This run uses the IHP SG13G2 PDK with a modified .lib file. The gates' delay, capacitance and power values were changed, so the results differ from those of the original IHP SG13G2. The other PDK files (.lef, .gds, wire RC) are unchanged.

$ cat config.mk
export PLATFORM = ihp-sg13g2
export DESIGN_NAME = npu_queue_interface
export DESIGN_NICKNAME = d
export VERILOG_FILES = /design/src/rtl/npu_queue_interface_pkg.sv /design/src/rtl/npu_sync_fifo.sv /design/src/rtl/npu_queue_interface.sv
export SDC_FILE = /design/constraint.sdc
export NUM_CORES = 1
export LEC_CHECK = 0
export ABC_AREA = 0
export BUFFER_PORTS_ARGS = -buffer_cell sg13g2_buf_1
export CAP_MARGIN = 20
export CORE_MARGIN = 20
export CORE_UTILIZATION = 45
export CTS_CLUSTER_DIAMETER = 50
export DETAILED_ROUTE_END_ITERATION = 7
export LIB_FILES = /design/modified/sg13g2_stdcell_typ_1p20V_25C.lib
export PLACE_DENSITY = 0.7
export SYNTH_ARGS = -nofsm -noshare
export SYNTH_HDL_FRONTEND = slang
export SYNTH_SLANG_ARGS = --single-unit
export TNS_END_PERCENT = 20
$ cat constraint.sdc
create_clock -name iClk -period 4.3 [get_ports iClk]
set_input_delay 0.43 -clock iClk [delete_from_list [all_inputs] [get_ports iClk]]
set_output_delay 0.43 -clock iClk [all_outputs]
set_load 0.05 [all_outputs]
$ cat src/rtl/npu_queue_interface_pkg.sv
// npu_queue_interface_pkg: shared widths, default queue depths and pointer sizing for the NPU queue block.
package npu_queue_interface_pkg;
  localparam int NPU_DATA_WIDTH = 32;
  localparam int NPU_CFG_DEPTH  = 8;
  localparam int NPU_IN_DEPTH   = 8;
  localparam int NPU_OUT_DEPTH  = 8;
  function automatic int ptrWidth(input int depth);
    return $clog2(depth) + 1;
  endfunction
endpackage

$ cat src/rtl/npu_sync_fifo.sv
// npu_sync_fifo: synchronous first-word-fall-through FIFO with wrap-bit pointers.
module npu_sync_fifo
  import npu_queue_interface_pkg::*;
#(
  parameter int DATA_WIDTH = NPU_DATA_WIDTH,
  parameter int DEPTH = 8
) (
  input  logic                  iClk,
  input  logic                  iReset,
  input  logic                  iPush,
  input  logic [DATA_WIDTH-1:0] iData,
  input  logic                  iPop,
  output logic [DATA_WIDTH-1:0] oData,
  output logic                  oFull,
  output logic                  oEmpty
);
  localparam int PW = ptrWidth(DEPTH);
  localparam int AW = PW - 1;
  logic [PW-1:0] wrPtr, rdPtr;
  logic [DATA_WIDTH-1:0] mem [DEPTH];
  logic doPush, doPop;
  assign oFull  = (wrPtr[AW-1:0] == rdPtr[AW-1:0]) && (wrPtr[AW] != rdPtr[AW]);
  assign oEmpty = wrPtr == rdPtr;
  assign doPush = iPush & ~oFull;
  assign doPop  = iPop & ~oEmpty;
  assign oData  = mem[rdPtr[AW-1:0]];
  always_ff @(posedge iClk) begin
    if (iReset) begin
      wrPtr <= '0;
      rdPtr <= '0;
    end else begin
      wrPtr <= doPush ? wrPtr + PW'(1) : wrPtr;
      rdPtr <= doPop ? rdPtr + PW'(1) : rdPtr;
    end
  end
  // Storage needs no reset: pointers alone decide what is visible.
  always_ff @(posedge iClk) begin
    if (doPush) mem[wrPtr[AW-1:0]] <= iData;
  end
endmodule

$ cat src/rtl/npu_queue_interface.sv
// npu_queue_interface: config/input queues toward the NPU and result queue back to EX,
// with hazard flags and a sticky protocol-error bit.
module npu_queue_interface
  import npu_queue_interface_pkg::*;
#(
  parameter int DATA_WIDTH = NPU_DATA_WIDTH,
  parameter int CFG_DEPTH  = NPU_CFG_DEPTH,
  parameter int IN_DEPTH   = NPU_IN_DEPTH,
  parameter int OUT_DEPTH  = NPU_OUT_DEPTH
) (
  input  logic                  iClk,
  input  logic                  iReset,
  input  logic                  iCfgWrite,
  input  logic [DATA_WIDTH-1:0] iCfgData,
  input  logic                  iEnqWrite,
  input  logic [DATA_WIDTH-1:0] iEnqData,
  input  logic                  iDeqRead,
  output logic [DATA_WIDTH-1:0] oDeqData,
  output logic                  oNpuConfigFull,
  output logic                  oNpuInputFull,
  output logic                  oNpuOutputEmpty,
  output logic                  oCfgValid,
  output logic [DATA_WIDTH-1:0] oCfgData,
  input  logic                  iCfgReady,
  output logic                  oInValid,
  output logic [DATA_WIDTH-1:0] oInData,
  input  logic                  iInReady,
  input  logic                  iOutValid,
  input  logic [DATA_WIDTH-1:0] iOutData,
  output logic                  oOutReady,
  output logic                  oError
);
  logic cfgFull, cfgEmpty, inFull, inEmpty, outFull, outEmpty;
  npu_sync_fifo #(.DATA_WIDTH(DATA_WIDTH), .DEPTH(CFG_DEPTH)) cfgQ (
    .iClk(iClk), .iReset(iReset), .iPush(iCfgWrite), .iData(iCfgData),
    .iPop(iCfgReady), .oData(oCfgData), .oFull(cfgFull), .oEmpty(cfgEmpty)
  );
  npu_sync_fifo #(.DATA_WIDTH(DATA_WIDTH), .DEPTH(IN_DEPTH)) inQ (
    .iClk(iClk), .iReset(iReset), .iPush(iEnqWrite), .iData(iEnqData),
    .iPop(iInReady), .oData(oInData), .oFull(inFull), .oEmpty(inEmpty)
  );
  npu_sync_fifo #(.DATA_WIDTH(DATA_WIDTH), .DEPTH(OUT_DEPTH)) outQ (
    .iClk(iClk), .iReset(iReset), .iPush(iOutValid), .iData(iOutData),
    .iPop(iDeqRead), .oData(oDeqData), .oFull(outFull), .oEmpty(outEmpty)
  );
  assign oNpuConfigFull  = cfgFull;
  assign oNpuInputFull   = inFull;
  assign oNpuOutputEmpty = outEmpty;
  assign oCfgValid       = ~cfgEmpty;
  assign oInValid        = ~inEmpty;
  assign oOutReady       = ~outFull;
  // Only processor-side misuse is an error; NPU handshakes cannot overflow.
  always_ff @(posedge iClk) begin
    if (iReset) oError <= 1'b0;
    else if ((iCfgWrite & cfgFull) | (iEnqWrite & inFull) | (iDeqRead & outEmpty)) oError <= 1'b1;
  end
endmodule

$ cat ihp-sg13g2_excerpts/config.mk
# From ihp-sg13g2/config.mk (excerpt)
# A value set with ?= is a default, which the design's own settings replace.
export DONT_USE_CELLS += \
sg13g2_lgcp_1 \
sg13g2_sighold \
sg13g2_slgcp_1 \
sg13g2_dfrbp_2
export MIN_ROUTING_LAYER    ?= Metal2
export MAX_ROUTING_LAYER    ?= Metal5
$ cat ihp-sg13g2_excerpts/tech.lef
# From ihp-sg13g2/lef/sg13g2_tech.lef (excerpt)
LAYER Metal1
  TYPE ROUTING ;
  DIRECTION HORIZONTAL ;
  PITCH 0.42 ;
  WIDTH 0.16 ;
END Metal1
LAYER Metal2
  TYPE ROUTING ;
  DIRECTION VERTICAL ;
  PITCH 0.48 ;
  WIDTH 0.20 ;
END Metal2
LAYER Metal3
  TYPE ROUTING ;
  DIRECTION HORIZONTAL ;
  PITCH 0.42 ;
  WIDTH 0.20 ;
END Metal3
LAYER Metal4
  TYPE ROUTING ;
  DIRECTION VERTICAL ;
  PITCH 0.48 ;
  WIDTH 0.20 ;
END Metal4
LAYER Metal5
  TYPE ROUTING ;
  DIRECTION HORIZONTAL ;
  PITCH 0.42 ;
  WIDTH 0.20 ;
END Metal5
# From ihp-sg13g2/lef/sg13g2_stdcell.lef (excerpt)
SITE CoreSite
  CLASS CORE ;
  SIZE 0.48 BY 3.78 ;
END CoreSite
$ cat ihp-sg13g2_excerpts/setRC.tcl
# From ihp-sg13g2/setRC.tcl (excerpt)
# kohm/um and pF/um, for estimates until the routed wires are extracted.
set_layer_rc -layer Metal2 -resistance 2.53519E-03 -capacitance 1.69121E-04
set_layer_rc -layer Metal3 -resistance 1.54329E-03 -capacitance 1.82832E-04
set_layer_rc -layer Metal4 -resistance 6.31424E-04 -capacitance 1.66454E-04
set_layer_rc -layer Metal5 -resistance 6.84051E-04 -capacitance 8.57431E-05
set_wire_rc -signal -resistance 2.07259E-03 -capacitance 1.73072E-04
set_wire_rc -clock -resistance 2.48603E-03 -capacitance 1.44812E-04
$ cat ihp-sg13g2_excerpts/modified/cells.lib
/* Modified .lib (not the original IHP SG13G2 values) */
/* Excerpt of the modified library that the flow read. Cells: for some kinds of gate, the type with
   the most total area after synthesis of run 1. Some cells of the worst setup path after synthesis
   of run 1 are included. Delay tables are given for some arcs of that path, cut to the rows and
   columns near its slews and loads. Where several tables fit an arc's edges, the slowest sets its
   delay; tables that set no delay on this path are left out. Further tables are examples, with
   their first few index points only. Everything else is left out. */
/* /design/modified/sg13g2_stdcell_typ_1p20V_25C.lib (modified) */
library (sg13g2_stdcell_typ_1p20V_25C) {
  delay_model : table_lookup;
  capacitive_load_unit (1,pf);
  leakage_power_unit : "1pW";
  time_unit : "1ns";
  voltage_unit : "1V";
  nom_voltage : 1.2;
  power_lut_template (POWER_7x7ds1) {
    variable_1 : input_transition_time;
    variable_2 : total_output_net_capacitance;
  }
  lu_table_template (TIMING_DELAY_7x7ds1) {
    variable_1 : input_net_transition;
    variable_2 : total_output_net_capacitance;
  }
  power_lut_template (passive_POWER_7x1ds1) {
    variable_1 : input_transition_time;
  }
  cell (sg13g2_a21oi_1) {
    area : 9.072;
    cell_leakage_power : 210.638;
    pin (Y) {
      direction : "output";
      function : "!((A1*A2)+B1)";
      timing () {
        related_pin : "A1";
        timing_sense : negative_unate;
        timing_type : combinational;
        cell_rise (TIMING_DELAY_7x7ds1) {
          index_1 ("0.0186, 0.0966, 0.174");
          index_2 ("0.001, 0.0234, 0.039");
          values ( \
            "0.0628597, 0.239462, 0.360106", \
            "0.0973481, 0.282957, 0.404169", \
            "0.116227, 0.319526, 0.44228" \
          );
        }
      }
    }
    pin (A1) {
      direction : "input";
      capacitance : 0.00406879;
    }
    pin (A2) {
      direction : "input";
      capacitance : 0.00411681;
    }
    pin (B1) {
      direction : "input";
      capacitance : 0.00388569;
    }
  }
  cell (sg13g2_and4_1) {
    area : 14.5152;
    cell_leakage_power : 314.452;
    pin (X) {
      direction : "output";
      function : "(A*B*C*D)";
      timing () {
        related_pin : "A";
        timing_sense : positive_unate;
        timing_type : combinational;
        cell_rise (TIMING_DELAY_7x7ds1) {
          index_1 ("0.0186, 0.0966");
          index_2 ("0.001, 0.0234, 0.039");
          values ( \
            "0.12061, 0.208449, 0.256751", \
            "0.152492, 0.241058, 0.289274" \
          );
        }
      }
    }
    pin (A) {
      direction : "input";
      capacitance : 0.0031044;
    }
    pin (B) {
      direction : "input";
      capacitance : 0.00326948;
    }
    pin (C) {
      direction : "input";
      capacitance : 0.00326346;
    }
    pin (D) {
      direction : "input";
      capacitance : 0.00327389;
    }
  }
  cell (sg13g2_buf_1) {
    area : 7.2576;
    pin (X) {
      direction : "output";
      function : "A";
      timing () {
        related_pin : "A";
        timing_sense : positive_unate;
        timing_type : combinational;
        cell_rise (TIMING_DELAY_7x7ds1) {
          index_1 ("0.0186, 0.0966");
          index_2 ("0.039, 0.0648, 0.108");
          values ( \
            "0.14618, 0.212353, 0.322891", \
            "0.177445, 0.243515, 0.354222" \
          );
        }
      }
    }
    pin (A) {
      direction : "input";
      capacitance : 0.00291977;
    }
  }
  cell (sg13g2_buf_16) {
    area : 45.36;
    cell_leakage_power : 1704.03;
    pin (X) {
      direction : "output";
      function : "A";
      internal_power () {
        related_pin : "A";
        rise_power (POWER_7x7ds1) {
          index_1 ("0.0186, 0.0966, 0.174");
          index_2 ("0.001, 0.3744");
          values ( \
            "0.0549356, 0.0611342", \
            "0.0540718, 0.0583741", \
            "0.0549518, 0.0574313" \
          );
        }
      }
    }
    pin (A) {
      direction : "input";
      capacitance : 0.0219944;
    }
  }
  cell (sg13g2_buf_2) {
    area : 9.072;
    pin (X) {
      direction : "output";
      function : "A";
      timing () {
        related_pin : "A";
        timing_sense : positive_unate;
        timing_type : combinational;
        cell_rise (TIMING_DELAY_7x7ds1) {
          index_1 ("0.0966, 0.174, 0.3294");
          index_2 ("0.1296, 0.216");
          values ( \
            "0.257914, 0.368466", \
            "0.281707, 0.392297", \
            "0.31681, 0.42711" \
          );
        }
      }
    }
    pin (A) {
      direction : "input";
      capacitance : 0.00337885;
    }
  }
  cell (sg13g2_dfrbpq_1) {
    area : 48.9888;
    cell_leakage_power : 745.353;
    pin (Q) {
      direction : "output";
      function : "IQ";
      timing () {
        related_pin : "CLK";
        timing_sense : non_unate;
        timing_type : rising_edge;
        cell_rise (TIMING_DELAY_7x7ds1) {
          index_1 ("0.0186, 0.0966, 0.174");
          index_2 ("0.001, 0.0234");
          values ( \
            "0.159438, 0.225987", \
            "0.197761, 0.264896", \
            "0.223943, 0.290955" \
          );
        }
      }
    }
    pin (CLK) {
      direction : "input";
      capacitance : 0.00340671;
      internal_power () {
        rise_power (passive_POWER_7x1ds1) {
          index_1 ("0.0186, 0.0966");
          values ( \
            "0.00883744, 0.0085284" \
          );
        }
      }
    }
    pin (D) {
      direction : "input";
      capacitance : 0.00174613;
    }
    pin (RESET_B) {
      direction : "input";
      capacitance : 0.00625659;
    }
    ff (IQ,IQN) {
      clear : "RESET_B'";
      clocked_on : "CLK";
      next_state : "D";
    }
  }
  cell (sg13g2_inv_1) {
    area : 5.4432;
    cell_leakage_power : 94.5048;
    pin (Y) {
      direction : "output";
      function : "!(A)";
      timing () {
        related_pin : "A";
        timing_sense : negative_unate;
        timing_type : combinational;
        cell_rise (TIMING_DELAY_7x7ds1) {
          index_1 ("0.0186, 0.0966, 0.174");
          index_2 ("0.001, 0.0234, 0.039");
          values ( \
            "0.0228268, 0.0942356, 0.142232", \
            "0.0442151, 0.141391, 0.1913", \
            "0.0548998, 0.178743, 0.234473" \
          );
        }
      }
    }
    pin (A) {
      direction : "input";
      capacitance : 0.00421515;
    }
  }
  cell (sg13g2_mux2_1) {
    area : 18.144;
    cell_leakage_power : 386.752;
    pin (X) {
      direction : "output";
      function : "(!S*A0)+(S*A1)";
      timing () {
        related_pin : "A1";
        timing_sense : positive_unate;
        timing_type : combinational;
        cell_fall (TIMING_DELAY_7x7ds1) {
          index_1 ("0.0186, 0.0966");
          index_2 ("0.0234, 0.039, 0.0648");
          values ( \
            "0.21471, 0.261606, 0.33467", \
            "0.255546, 0.302686, 0.375842" \
          );
        }
      }
      internal_power () {
        related_pin : "S";
        rise_power (POWER_7x7ds1) {
          index_1 ("0.0186, 0.0966");
          index_2 ("0.001, 0.0234, 0.039");
          values ( \
            "0.00889523, 0.00926822, 0.00929517", \
            "0.00880572, 0.0091598, 0.00921703" \
          );
        }
      }
    }
    pin (A0) {
      direction : "input";
      capacitance : 0.00394838;
    }
    pin (A1) {
      direction : "input";
      capacitance : 0.00409615;
    }
    pin (S) {
      direction : "input";
      capacitance : 0.00717144;
    }
  }
  cell (sg13g2_mux4_1) {
    area : 38.1024;
    pin (X) {
      direction : "output";
      function : "(A0*(!S0*!S1))+(A1*(S0*!S1))+(A2*(!S0*S1))+(A3*(S0*S1))";
      timing () {
        related_pin : "S0";
        timing_sense : negative_unate;
        timing_type : combinational;
        when : "(A2 * !A3 * S1)";
        cell_fall (TIMING_DELAY_7x7ds1) {
          index_1 ("0.0966, 0.174, 0.3294");
          index_2 ("0.001, 0.0234");
          values ( \
            "0.293035, 0.394039", \
            "0.324606, 0.4255", \
            "0.37106, 0.471715" \
          );
        }
      }
    }
    pin (A0) {
      direction : "input";
      capacitance : 0.00395101;
    }
    pin (A1) {
      direction : "input";
      capacitance : 0.00391883;
    }
    pin (A2) {
      direction : "input";
      capacitance : 0.00394909;
    }
    pin (A3) {
      direction : "input";
      capacitance : 0.00403679;
    }
    pin (S0) {
      direction : "input";
      capacitance : 0.0117133;
    }
    pin (S1) {
      direction : "input";
      capacitance : 0.00712563;
    }
  }
  cell (sg13g2_nand2_1) {
    area : 7.2576;
    cell_leakage_power : 90.9951;
    pin (Y) {
      direction : "output";
      function : "!(A*B)";
      timing () {
        related_pin : "A";
        timing_sense : negative_unate;
        timing_type : combinational;
        cell_rise (TIMING_DELAY_7x7ds1) {
          index_1 ("0.0186, 0.0966");
          index_2 ("0.001, 0.0234");
          values ( \
            "0.0268072, 0.102495", \
            "0.0515726, 0.152825" \
          );
        }
      }
    }
    pin (A) {
      direction : "input";
      capacitance : 0.00412688;
    }
    pin (B) {
      direction : "input";
      capacitance : 0.00425871;
    }
  }
  cell (sg13g2_nor2_1) {
    area : 7.2576;
    cell_leakage_power : 168.335;
    pin (Y) {
      direction : "output";
      function : "!(A+B)";
      timing () {
        related_pin : "A";
        timing_sense : negative_unate;
        timing_type : combinational;
        cell_rise (TIMING_DELAY_7x7ds1) {
          index_1 ("0.0186, 0.0966, 0.174");
          index_2 ("0.001, 0.0234, 0.039");
          values ( \
            "0.050757, 0.20923, 0.317862", \
            "0.0793888, 0.246888, 0.355886", \
            "0.0949463, 0.279747, 0.390135" \
          );
        }
      }
    }
    pin (A) {
      direction : "input";
      capacitance : 0.00304068;
    }
    pin (B) {
      direction : "input";
      capacitance : 0.00291906;
    }
  }
  cell (sg13g2_o21ai_1) {
    area : 9.072;
    cell_leakage_power : 258.346;
    pin (Y) {
      direction : "output";
      function : "!((A1+A2)*B1)";
      timing () {
        related_pin : "A1";
        timing_sense : negative_unate;
        timing_type : combinational;
        cell_rise (TIMING_DELAY_7x7ds1) {
          index_1 ("0.0186, 0.0966, 0.174");
          index_2 ("0.001, 0.0234");
          values ( \
            "0.0668415, 0.223627", \
            "0.0953483, 0.256032", \
            "0.113884, 0.283765" \
          );
        }
      }
    }
    pin (A1) {
      direction : "input";
      capacitance : 0.003911;
    }
    pin (A2) {
      direction : "input";
      capacitance : 0.0038751;
    }
    pin (B1) {
      direction : "input";
      capacitance : 0.00372317;
    }
  }
  cell (sg13g2_or3_1) {
    area : 12.7008;
    cell_leakage_power : 217.023;
    pin (X) {
      direction : "output";
      function : "(A+B+C)";
      timing () {
        related_pin : "A";
        timing_sense : positive_unate;
        timing_type : combinational;
        cell_rise (TIMING_DELAY_7x7ds1) {
          index_1 ("0.0186, 0.0966");
          index_2 ("0.001, 0.0234");
          values ( \
            "0.0639108, 0.130875", \
            "0.104388, 0.171742" \
          );
        }
      }
    }
    pin (A) {
      direction : "input";
      capacitance : 0.00339844;
    }
    pin (B) {
      direction : "input";
      capacitance : 0.0033112;
    }
    pin (C) {
      direction : "input";
      capacitance : 0.00314803;
    }
  }
  cell (sg13g2_tiehi) {
    area : 7.2576;
    cell_leakage_power : 72.5826;
    pin (L_HI) {
      direction : "output";
      function : "1";
    }
  }
  cell (sg13g2_xnor2_1) {
    area : 14.5152;
    cell_leakage_power : 210.348;
    pin (Y) {
      direction : "output";
      function : "!(A^B)";
      timing () {
        related_pin : "A";
        timing_sense : non_unate;
        timing_type : combinational;
        cell_rise (TIMING_DELAY_7x7ds1) {
          index_1 ("0.0186, 0.0966, 0.174");
          index_2 ("0.001, 0.0234, 0.039");
          values ( \
            "0.0674512, 0.231155, 0.34267", \
            "0.101603, 0.271043, 0.38301", \
            "0.122819, 0.305495, 0.418429" \
          );
        }
      }
    }
    pin (A) {
      direction : "input";
      capacitance : 0.00747698;
    }
    pin (B) {
      direction : "input";
      capacitance : 0.00676745;
    }
  }
}
The following results are with the modified .lib, not the original.
The excerpt's cells in the synthesized netlist of run 1
{ "synth_cell_usage": {"columns": ["cell", "count", "total_area_um2"], "rows": [
  ["dfrbpq_1", 802, 39289.0],
  ["mux2_1", 876, 15894.1],
  ["mux4_1", 192, 7315.7],
  ["buf_16", 26, 1179.4],
  ["buf_1", 146, 1059.6],
  ["buf_2", 28, 254.0],
  ["a21oi_1", 15, 136.1],
  ["xnor2_1", 9, 130.6],
  ["nor2_1", 17, 123.4],
  ["or3_1", 9, 114.3],
  ["o21ai_1", 10, 90.7],
  ["inv_1", 14, 76.2],
  ["nand2_1", 10, 72.6],
  ["and4_1", 3, 43.5],
  ["tiehi", 1, 7.3],
  ["other types (19)", 140, 2157.3],
  ["total", 2298, 67943.8]
]} }

Worst setup path after synthesis of run 1, arc by arc
Ideal clock, no wire load.
{ "synth_launch": {"kind": "register -> output", "launch_clock_arrival_ns": 0.0000} }
{ "synth_arcs": {"columns": ["cell", "pins", "edges", "in_slew_ns", "fanout", "output_load_pF", "arc_delay_ns"], "rows": [
  ["dfrbpq_1", "CLK to Q", "rise to rise", 0.0000, 1, 0.0030, 0.1561],
  ["buf_1", "A to X", "rise to rise", 0.0252, 10, 0.0764, 0.2448],
  ["buf_2", "A to X", "rise to rise", 0.2924, 10, 0.1396, 0.3212],
  ["mux4_1", "S0 to X", "rise to fall", 0.2691, 1, 0.0040, 0.3667],
  ["mux2_1", "A1 to X", "fall to fall", 0.0574, 1, 0.0500, 0.3132]
]} }
{ "synth_path_end": {"arrival_time_ns": 1.4020, "required_time_ns": 3.8700, "slack_ns": 2.4680} }

The following results are with the modified .lib, not the original.
==> impl_results.md, run 1 <==
- Run status: finished, violations left
- Failing checks: max-fanout violations
- Avg WL per Cell: 32.8 µm
- Sequential share of the synthesized area: between 50% and 60%
- Core box area: ~150000 µm²
- Global-route total usage across every layer: approximately 8.0%
- Hold slack: between 0.3 and 0.4 ns
- Initial DRT Pass Iterations: 4
- DPL Wire Length: 83900 µm
- Max H-tree Level: 5
- Drt total wl: between 100000 and 150000 µm
- Static Leak: between 6000 and 7000 nW
- Worst-Skew Late Latency: about 0.43 ns
- Vias in the first global route: approximately 23000
- Mapped Cells: roughly 2300
- Largest cells by area after synthesis: dfrbpq_1 (58%), mux2_1 (23%), mux4_1 (11%)
- Residual DRC: 0
- Tcrit/Tclk final: 66.7%
- Total power: between 20 and 25 mW
- Number of diodes: 0
- Relative slew slack: a little under half
- WP data required: approximately 3.9 ns
- Inst Count DP: about 3200
- RSZ-0062 raised after global routing: false
- Total CTS buffers: 170
- Largest net degree at the start of global routing: 17
- Ys flop type: dfrbpq_1
- #FFs+latches synth: ~800
- Startpoint class of the critical path: flip-flop
- Drt initial violations: ~700
- CTS Sinks: between 800 and 900
- Synth Warn #: 1
- HP Class: in -> reg
- Slew Limit Fails: 0
- Post-Syn Area: around 68000 µm²
- FMAX: roughly 350 MHz
- Critical Path End Type: primary output
- Via count: 20400
- Synth-to-layout area growth: 20.4%
- CTS root buf: buf_16
- First-pass GRT wire length: between 150000 and 200000 µm
- Crit path kind: reg -> out
- Die Outline Area: roughly 180000 µm²
- Max-cap violations: 0
- Avg Cell Area, Syn: between 20 and 30 µm²
- Largest area contributor in the netlist: dfrbpq_1
- Tapcell count: 0
- Gpl congestion: 0.498
- Number of routed nets with antenna violations: 0
- Effective utilization at floorplan: 45.4%
- Minimum clock period: about 2.9 ns
- Arr. time, crit path: around 2.4 ns
- Die X: approximately 430 µm
- FP Rows: around 100
- IO Count: around 210
- Vias/cell: about 5.8
- Die H: around 430 µm
- Yosys cell types: 34
- Clk slew on worst S/H paths: about 0.020 ns
- Pre-CTS WS: 1.52 ns
- Fin worst setup slack: between 1 and 1.5 ns
- Final #Nets: 3516
- Layout cell share with drive strength beyond 1: slightly below 8%
- Final hold viol count: 0
- Layout Skew: 0.0646 ns
- Max clock buf depth: 4
- R2r setup slk: around 1.6 ns
- Maximum vdd drop: 3.83 mV
- Post-cts hold buffer count: 0
- Max-fanout violation count: 1
- Fillcell total: approximately 7300
- Buffers on Ports: roughly 210
- Worst slew pin tran: 1.38 ns
- Initial antenna violation count: 0
- Synth top area share: about 58%
- Final setup vio count: 0
- CTS resizes: 0
- Crit path max fanout: 8
- Total negative slack: 0 ns
- Fin cells: 3486
- CTS tree: done
- Power Density: 251 nW/µm²
- Global route overflow: 0
- Post-CTS setup buffers: 0
[cell usage after synthesis (2+ instances only)]
master	number
a21oi_1	15
and4_1	3
buf_1	146
buf_16	26
buf_2	28
buf_4	36
buf_8	36
dfrbpq_1	802
inv_1	14
mux2_1	876
mux4_1	192
nand2_1	10
nand2b_1	3
nand3_1	4
nand3b_1	4
nand4_1	4
nor2_1	17
nor2b_1	11
nor3_1	12
nor3_2	4
nor4_1	10
nor4_2	2
o21ai_1	10
or3_1	9
or4_1	2
xnor2_1	9
xor2_1	6
[logic make-up (layout without fill, tap and decap cells)]
kind of cell | count (synthesis) | count (layout) | synth area share (%)
buf+inv | 287 | 674 | 5.82
compound gates | 27 | 27 | 0.368
mux | 1069 | 1069 | 34.2
other cells | 1 | 802 | 0.0107
simple gates | 97 | 97 | 1.47
flops | 802 | 802 | 57.8
xor+xnor | 15 | 15 | 0.320
[final cells by class]
| cell class | instances | area [µm²] | share of cell area, % |
|---|---|---|---|
| clock buffers | 214 | 8590 | 10.5 |
| clock inverters | 32 | 265 | 0.324 |
| inverters | 15 | 87.1 | 0.107 |
| multi-input cells | 1208 | 24700 | 30.2 |
| flip-flops and latches | 802 | 39300 | 48.0 |
| tie cells | 802 | 5820 | 7.12 |
| repair buffers | 413 | 3020 | 3.70 |
[critical path, cell delays in order, from the launching register on]
cell	delay, ns
dfrbpq_1	0.38
buf_1	0.44
buf_1	0.40
mux4_1	0.43
mux2_1	0.18
buf_1	0.17
[per-stage QoR]
stage          utilization (%)  cell area [µm²]
2_1_floorplan                -            73800
3_3_place_gp              48.7            72900
3_5_place_dp              48.7            72900
4_1_cts                   54.6            81800
5_1_grt                   54.6            81800
6_report                  54.6            81800
[cells in the final DEF, fill, tap and decap left out]
| master | instances |
|---|---|
| a21o_1 | 1 |
| a21oi_1 | 15 |
| a22oi_1 | 1 |
| and4_1 | 3 |
| buf_1 | 398 |
| buf_16 | 178 |
| buf_2 | 38 |
| buf_8 | 13 |
| dfrbpq_1 | 802 |
| inv_1 | 14 |
| inv_2 | 23 |
| inv_4 | 10 |
| mux2_1 | 876 |
| mux2_2 | 1 |
| mux4_1 | 192 |
| nand2_1 | 10 |
| nand2b_1 | 3 |
| nand2b_2 | 1 |
| nand3_1 | 4 |
| nand3b_1 | 4 |
| nand4_1 | 4 |
| nor2_1 | 17 |
| nor2b_1 | 11 |
| nor3_1 | 12 |
| nor3_2 | 4 |
| nor4_1 | 10 |
| nor4_2 | 2 |
| o21ai_1 | 10 |
| or3_1 | 9 |
| or4_1 | 2 |
| or4_2 | 1 |
| tiehi | 802 |
| xnor2_1 | 9 |
| xor2_1 | 6 |
[metal layers]
| metal | vias to the layer above | wire length (µm) | part of all wire [%] | track usage (%) |
|---|---|---|---|---|
| Metal5 | - | 19 | 0.017 | 0 |
| Metal2 | 9408 | 64300 | 56 | 20.1 |
| Metal1 | 10800 | - | - | - |
| Metal3 | 155 | 49000 | 43 | 12.5 |
| Metal4 | 5 | 1050 | 0.92 | 0.0863 |
[sequential cells by signal (all words and copies together) (netlist names), named ones only]
register	cells
cfgQ.rdPtr	4
cfgQ.mem	256
outQ.mem	256
oError	1
inQ.mem	256
inQ.wrPtr	4
outQ.wrPtr	4
outQ.rdPtr	4
cfgQ.wrPtr	4
inQ.rdPtr	4
[report_power, final]
group          switching (mW)  total (mW)  internal (mW)
clock                    3.20        8.02           4.81
combinational            1.33        2.55           1.22
sequential              0.553        9.93           9.38
total                    5.08        20.5           15.4
[worst paths after layout]
kind                                  start                   endpoint  depth (start not counted)
setup / recovery                  flip-flop               oDeqData[16]                          5
hold reg to reg   cfgQ.mem[3][27]$_DFFE_PP_  cfgQ.mem[3][27]$_DFFE_PP_                          1
setup reg to reg  inQ.wrPtr[0]$_SDFFE_PP0P_   inQ.mem[4][25]$_DFFE_PP_                          6
hold / removal                       iReset  inQ.rdPtr[0]$_SDFFE_PP0P_                          2
Power figures use the tool's default switching activity.
==> run 2, diff against run 1 <==
--- a/config.mk
+++ b/config.mk
@@ -13,7 +13,7 @@
 export CTS_CLUSTER_DIAMETER = 50
 export DETAILED_ROUTE_END_ITERATION = 7
 export LIB_FILES = /design/modified/sg13g2_stdcell_typ_1p20V_25C.lib
-export PLACE_DENSITY = 0.7
+export PLACE_DENSITY = 0.72
 export SYNTH_ARGS = -nofsm -noshare
 export SYNTH_HDL_FRONTEND = slang
 export SYNTH_SLANG_ARGS = --single-unit
==> constraint.sdc (replaced) <==
create_clock -name iClk -period 2.6 [get_ports iClk]
set_input_delay 0.26 -clock iClk [delete_from_list [all_inputs] [get_ports iClk]]
set_output_delay 0.26 -clock iClk [all_outputs]
set_load 0.05 [all_outputs]
The following results are with the modified .lib, not the original.
==> run 2 against run 1 <==
Against the previous run:
- the run still ends with max-fanout violations unresolved
- critical path depth is the same
- die area is the same
- largest cell class unchanged
- critical endpoint is now oCfgData[25]
- clock skew shrank 0.046 ns
- sequential cell count is the same
==> impl_results.md, run 2 (synthesis results as in run 1) <==
- Tapcell count: 0 (unchanged)
- Initial DRT Pass Iterations: 4 (unchanged)
- Sequential Power Share: 48.4% (about the same)
- Post-cts hold buffer count: 0 (unchanged)
- Failing checks: max-fanout violations (unchanged)
- Hold Crit Endpoint: outQ.wrPtr[0]$_SDFFE_PP0P_ (was inQ.rdPtr[0]$_SDFFE_PP0P_)
- R2r endpoint: cfgQ.mem[4][28]$_DFFE_PP_ (was inQ.mem[4][25]$_DFFE_PP_)
- Gpl congestion: 0.496 (was 0.498)
- DPL Wire Length: 81000 µm (was 83900 µm)
- Most common cell after layout, fill and taps aside: mux2_1 (unchanged)
- HP Class: in -> reg (unchanged)
- R2r setup slk: 0.38 ns (was 1.61 ns)
- Clk slew on worst S/H paths: 0.02 ns (about the same)
- First-pass GRT wire length: 170000 µm (was 175000 µm)
- Layout Skew: 0.0186 ns (was 0.0646 ns)
- Vias/cell: 5.68 (was 5.84)
- Slew Limit Fails: 0 (unchanged)
- Critical Path End Type: primary output (unchanged)
- Initial antenna violation count: 3 (was 0)
- Sw frac: 24.7% (was 24.8%)
- Hold Path Depth: 3 (was 2)
- Die Outline Area: 184000 µm² (unchanged)
- Static Leak: 6280 nW (was 6300 nW)
- Arr. time, crit path: 2.05 ns (was 2.44 ns)
- FP Rows: 102 (unchanged)
- R2R Path Start: cfgQ.wrPtr[2]$_SDFFE_PP0P_ (was inQ.wrPtr[0]$_SDFFE_PP0P_)
- Residual DRC: 0 (unchanged)
- CTS root buf: buf_16 (unchanged)
- P_int: 25.5 mW (was 15.4 mW)
- Die H: 429 µm (unchanged)
- Avg WL per Cell: 31.9 µm (was 32.8 µm)
- CTS tree: done (unchanged)
- Comb pwr share: 12.3% (was 12.4%)
- Drt total wl: 112000 µm (was 114000 µm)
- Die X: 429 µm (unchanged)
- Startpoint class of the critical path: flip-flop (unchanged)
- Core box area: 150000 µm² (unchanged)
- Drt initial violations: 683 (was 687)
- Post-Place Cell Area: 73300 µm² (was 72900 µm²)
- Max clock buf depth: 4 (unchanged)
- Run status: finished, violations left (unchanged)
- Maximum vdd drop: 3.69 mV (was 3.83 mV)
- Number of routed nets with antenna violations: 0 (unchanged)
- Vias in the first global route: 22700 (was 23100)
- Most frequent cells in the layout: mux2_1 (876), dfrbpq_1 (802), tiehi (802), buf_1 (372), mux4_1 (192) (was mux2_1 (876), dfrbpq_1 (802), tiehi (802), buf_1 (398), mux4_1 (192))
- Max H-tree Level: 5 (unchanged)
- Total negative slack: 0 ns (unchanged)
- Final #Nets: 3541 (was 3516)
- Number of diodes: 0 (unchanged)
- Clk pwr share: 39.2% (was 39.1%)
- Minimum clock period: 2.31 ns
- Worst slew pin tran: 0.898 ns (was 1.38 ns)
- Final setup vio count: 0 (unchanged)
- Global route overflow: 0 (unchanged)
- Worst-case reg-to-reg path depth: 6 (unchanged)
- Max-fanout violation count: 1 (unchanged)
- Global-route total usage across every layer: 7.89% (was 8.00%)
- Total CTS buffers: 173 (was 170)
- Layout cell share with drive strength beyond 1: 9.15% (was 7.77%)
- CTS Sinks: 802 (unchanged)
- WP data required: 2.34 ns (was 3.87 ns)
- Via count: 19900 (was 20400)
- Buffers on Ports: 206 (unchanged)
- Largest net degree at the start of global routing: 17 (unchanged)
- Worst hold start: iOutValid (was iReset)
- Tcrit/Tclk final: about 89%
- FMAX: around 430 MHz
- Post-route cell area: 82200 µm² (was 81800 µm²)
- Synth-to-layout area growth: 21.0% (was 20.4%)
- Effective utilization at floorplan: 45.4% (unchanged)
- Final hold viol count: 0 (unchanged)
- Relative slew slack: 64.2% (was 45.2%)
- Worst-Skew Late Latency: 0.40 ns (was 0.43 ns)
- Crit path kind: reg -> out (unchanged)
- Crit path max fanout: 8 (unchanged)
- Max-cap violations: 0 (unchanged)
- Fin util: 54.9% (was 54.6%)
- Power Density: 412 nW/µm² (was 251 nW/µm²)
- Total net switching power: 8.37 mW (was 5.08 mW)
- IO Count: 207 (unchanged)
- RSZ-0062 raised after global routing: false (unchanged)
- Post-CTS setup buffers: 0 (unchanged)
## run 2: cell type report
class / count / area, µm²
inverter: 15 / 87.1
timing repair buffer: 435 / 3400
sequential: 802 / 39300
clock buffer: 213 / 8590
fill: 7326 / 67500
clock inverter: 33 / 279
tie: 802 / 5820
multi-input combinational: 1208 / 24700
## run 2: routing by layer
metal | global-route usage [%] | share of wire [%] | wire (µm) | up-vias
Metal1 | - | - | - | 10800
Metal2 | 18.8 | 53 | 59900 | 8986
Metal3 | 13.2 | 46 | 51200 | 106
Metal4 | 0.0227 | 0.76 | 846 | 6
Metal5 | 0 | 0.032 | 36 | -
## run 2: through the flow
step                hold slack [ns]  cells  setup WS, ns  power (mW)
floorplan                     0.341   3099         0.938        19.7
global placement              0.351   3262        -0.267        20.6
detailed placement            0.353   3262        -0.302        20.7
CTS                           0.127   3508         0.132        34.1
global route                  0.109   3508        0.0899        35.0
finish                        0.203   3508         0.288        33.9
## run 2: timing repair
| action | CTS | global route |
|---|---|---|
| endpoints found under the hold margin | 0 | 0 |
| setup endpoints to repair | 42 | 0 |
| resized for setup | 2 | 0 |
## run 2: how the worst max path moves through the flow
stage | start | endpoint | slack, ns | cells past startpoint
2_1_floorplan | flip-flop | oCfgData[0] | 0.94 | 4
3_3_place_gp | cfgQ.rdPtr[0]$_SDFFE_PP0P_ | cfgQ.mem[4][30]$_DFFE_PP_ | -0.27 | 6
3_5_place_dp | cfgQ.wrPtr[2]$_SDFFE_PP0P_ | cfgQ.mem[4][28]$_DFFE_PP_ | -0.30 | 6
4_1_cts | flip-flop | oCfgData[25] | 0.13 | 5
5_1_grt | flip-flop | oCfgData[25] | 0.09 | 5
6_report | flip-flop | oCfgData[25] | 0.29 | 5
## run 2: power by group through the flow
stage	logic [mW]	registers, mW	clock network (mW)
after floorplan	3.55	16.2	0
after global placement	4.14	16.5	0
after detailed placement	4.19	16.5	0
after CTS	4.23	16.4	13.4
after global routing	4.52	16.6	13.9
final	4.18	16.4	13.3
## run 2: critical path, cell delays in order (launching register included)
cell      delay [ns]
dfrbpq_1        0.36
buf_4           0.24
buf_2           0.26
mux4_1          0.37
mux2_1          0.22
buf_1           0.19
==> run 3, diff against run 2 <==
--- a/config.mk
+++ b/config.mk
@@ -9,11 +9,12 @@
 export BUFFER_PORTS_ARGS = -buffer_cell sg13g2_buf_1
 export CAP_MARGIN = 20
 export CORE_MARGIN = 20
-export CORE_UTILIZATION = 45
+export CORE_UTILIZATION = 54
 export CTS_CLUSTER_DIAMETER = 50
 export DETAILED_ROUTE_END_ITERATION = 7
 export LIB_FILES = /design/modified/sg13g2_stdcell_typ_1p20V_25C.lib
-export PLACE_DENSITY = 0.72
+export PLACE_DENSITY = 0.84
+export REMOVE_ABC_BUFFERS = 1
 export SYNTH_ARGS = -nofsm -noshare
 export SYNTH_HDL_FRONTEND = slang
 export SYNTH_SLANG_ARGS = --single-unit
The following results are with the modified .lib, not the original.
==> run 3 against run 2 <==
Against the previous run:
- the flow still finishes with violations (max-fanout violations)
- clock skew rose by 0.017 ns
- sequential share of layout area barely moved
- power fell by 0.27%
- final area barely moved
- core utilization rose by 11 points
==> impl_results.md, run 3 (synthesis results as in run 1) <==
- Run status: finished, violations left (unchanged)
- Failing checks: max-fanout violations (unchanged)
- Final hold viol count: 0 (unchanged)
- Total power: 33.8 mW (was 33.9 mW)
- Worst-Skew Late Latency: 0.41 ns (was 0.40 ns)
- FMAX: 439 MHz (was 432 MHz)
- Crit path max fanout: 8 (unchanged)
- Drt total wl: 116000 µm (was 112000 µm)
- Avg WL per Cell: 33.2 µm (was 31.9 µm)
- Final setup vio count: 0 (unchanged)
- CTS Sinks: 802 (unchanged)
- Max clock buf depth: 4 (unchanged)
- Post-route cell area: 82100 µm² (was 82200 µm²)
- Most Crowded Layer GR: Metal2 (unchanged)
- Effective utilization at floorplan: 54.6% (was 45.4%)
- Critical Path Source: inQ.wrPtr[0]$_SDFFE_PP0P_
- CTS root buf: buf_16 (unchanged)
- Post-Place Cell Area: 73400 µm² (was 73300 µm²)
- Crit-path slowest cell: nor4_1 (was mux4_1)
- Initial antenna violation count: 0 (was 3)
- Hold Path Depth: 2 (was 3)
- Global route overflow: 0 (unchanged)
- Slowest Stage Delay on Critical Path: 0.42 ns (was 0.37 ns)
- Largest net degree at the start of global routing: 17 (unchanged)
- Global-route total usage across every layer: 9.66% (was 7.89%)
- Layout Skew: 0.0355 ns (was 0.0186 ns)
- Crit-path most repeated cell: buf_1
- Metal2 Usage GRT: 24.9% (was 18.8%)
- R2r setup slk: 0.32 ns (was 0.38 ns)
- Metal3 wire length: 48500 µm (was 51200 µm)
- Startpoint class of the critical path: flip-flop (unchanged)
- Crit path kind: reg -> reg (was reg -> out)
- Static Leak: 4370 nW (was 6280 nW)
- Minimum clock period: 2.28 ns (was 2.31 ns)
- Total negative slack: 0 ns (unchanged)
- Critical path's top delay family: buffers and inverters (unchanged)
- Max-cap violations: 0 (unchanged)
- Vias/cell: 5.95 (was 5.68)
- R2R Path Start: inQ.wrPtr[0]$_SDFFE_PP0P_ (was cfgQ.wrPtr[2]$_SDFFE_PP0P_)
- WP data required: 2.85 ns (was 2.34 ns)
- Core box area: 125000 µm² (was 150000 µm²)
- FP Rows: 93 (was 102)
- DR WL Metal4: 1280 µm (was 846 µm)
- Die Outline Area: 156000 µm² (was 184000 µm²)
- Worst slew pin tran: 0.875 ns (was 0.898 ns)
- Clk slew on worst S/H paths: 0.02 ns (about the same)
- Layout cell share with drive strength beyond 1: 8.64% (was 9.15%)
- Via count: 20900 (was 19900)
- Worst hold start: iReset (was iOutValid)
- CTS tree: done (unchanged)
- Power Density: 411 nW/µm² (was 412 nW/µm²)
- Hold Crit Endpoint: inQ.wrPtr[0]$_SDFFE_PP0P_ (was outQ.wrPtr[0]$_SDFFE_PP0P_)
- Most frequent cells in the layout: mux2_1 (876), dfrbpq_1 (802), tiehi (802), buf_1 (389), mux4_1 (192) (was mux2_1 (876), dfrbpq_1 (802), tiehi (802), buf_1 (372), mux4_1 (192))
- Tcrit/Tclk final: 87.7% (was 88.9%)
- Arr. time, crit path: 2.53 ns (was 2.05 ns)
- Initial DRT Pass Iterations: 4 (unchanged)
- Slew Limit Fails: 0 (unchanged)
- Most common cell after layout, fill and taps aside: mux2_1 (unchanged)
- First-pass GRT wire length: 178000 µm (was 170000 µm)
- Synth-to-layout area growth: 20.9% (was 21.0%)
- Residual DRC: 0 (unchanged)
- Metal4 Use GR: 0.0379% (was 0.0227%)
- Fillcell total: 5105 (was 7326)
- Max H-tree Level: 5 (unchanged)
- Number of diodes: 0 (unchanged)
- IO Count: 207 (unchanged)
- Vias in the first global route: 23600 (was 22700)
- Critical-path cell list: xor2_1 > nor4_2 > buf_1 > nor4_1 > buf_2 > buf_1 > mux2_1 (was buf_4 > buf_2 > mux4_1 > mux2_1 > buf_1)
- Buffers on Ports: 206 (unchanged)
- CP bufs+invs: 3 (unchanged)
- GR Util Metal3: 14.7% (was 13.2%)
- Final #Nets: 3551 (was 3541)
- R2r endpoint: inQ.mem[0][18]$_DFFE_PP_ (was cfgQ.mem[4][28]$_DFFE_PP_)
- Die X: 395 µm (was 429 µm)
- RSZ-0062 raised after global routing: false (unchanged)
- Critical Path End Type: flip-flop (was primary output)
- DPL Wire Length: 85000 µm (was 81000 µm)
- Metal2 WL: 66600 µm (was 59900 µm)
- Drt initial violations: 888 (was 683)
- Number of routed nets with antenna violations: 0 (unchanged)
- Tapcell count: 0 (unchanged)
- Worst-case reg-to-reg path depth: 7 (was 6)
- Post-CTS setup buffers: 0 (unchanged)
- Max-fanout violation count: 1 (unchanged)
- Relative slew slack: 65.1% (was 64.2%)
- HP Class: in -> reg (unchanged)
- Maximum vdd drop: 7.91 mV (was 3.69 mV)
- Total CTS buffers: 165 (was 173)
- Gpl congestion: 0.500 (was 0.496)
- Die H: 395 µm (was 429 µm)
[run 3: cell count changes in the layout (fill, tap and decap cells not counted), sizes merged]
cell,before,now
buf,648,663
inv,48,33
[run 3: worst max path at each step]
stage,endpoint,slack [ns],depth (start not counted)
floorplan,inQ.mem[0][0]$_DFFE_PP_,-2.47,4
finish,inQ.mem[0][18]$_DFFE_PP_,0.32,7
CTS,oCfgData[7],0.27,5
global route,inQ.mem[1][2]$_DFFE_PP_,0.12,7
global placement,cfgQ.mem[4][17]$_DFFE_PP_,-0.15,6
detailed placement,cfgQ.mem[4][4]$_DFFE_PP_,-0.16,6
[run 3: where the power goes]
| group | switching, mW | internal, mW |
|---|---|---|
| clock network | 5.17 | 7.90 |
| logic | 2.24 | 2.02 |
| registers | 0.943 | 15.5 |
| total | 8.35 | 25.4 |
[run 3: worst reg2reg max path, stage by stage, from the launching register on]
cell and delay (ns):
dfrbpq_1 0.29, xor2_1 0.28, nor4_2 0.13, buf_1 0.14, nor4_1 0.42, buf_2 0.27, buf_1 0.31, mux2_1 0.30
[run 3: cell type report]
class	count	area [µm²]	area share, %
Clock buffer	210	8550	10.4
Timing Repair Buffer	453	3510	4.27
Sequential cell	802	39300	47.8
Inverter	15	87.1	0.106
Multi-Input combinational cell	1208	24700	30.1
Clock inverter	18	163	0.199
Tie cell	802	5820	7.09
[run 3: per-stage QoR]
| stage | hold WS, ns | utilization (%) | setup slack [ns] | cells |
|---|---|---|---|---|
| 4_1_cts | 0.0196 | 66.0 | 0.266 | 3508 |
| 5_1_grt | 0.0619 | 66.0 | 0.118 | 3508 |
| 3_5_place_dp | 0.353 | 58.9 | -0.163 | 3280 |
| 3_3_place_gp | 0.351 | 58.9 | -0.151 | 3280 |
| 6_report | 0.106 | 66.0 | 0.320 | 3508 |
| 2_1_floorplan | 0.322 | - | -2.47 | 2827 |
[run 3: timing repair]
| action | 4_1_cts | 5_1_grt |
|---|---|---|
| hold buffers | 0 | 0 |
| endpoints found under the setup margin | 29 | 0 |
| resized for setup | 1 | 0 |
[run 3: per-layer routing]
| layer | vias to the layer above | share of wire [%] |
|---|---|---|
| Metal2 | 9836 | 57 |
| Metal4 | 0 | 1.1 |
| Metal5 | - | 0 |
| Metal3 | 192 | 42 |
| Metal1 | 10900 | - |
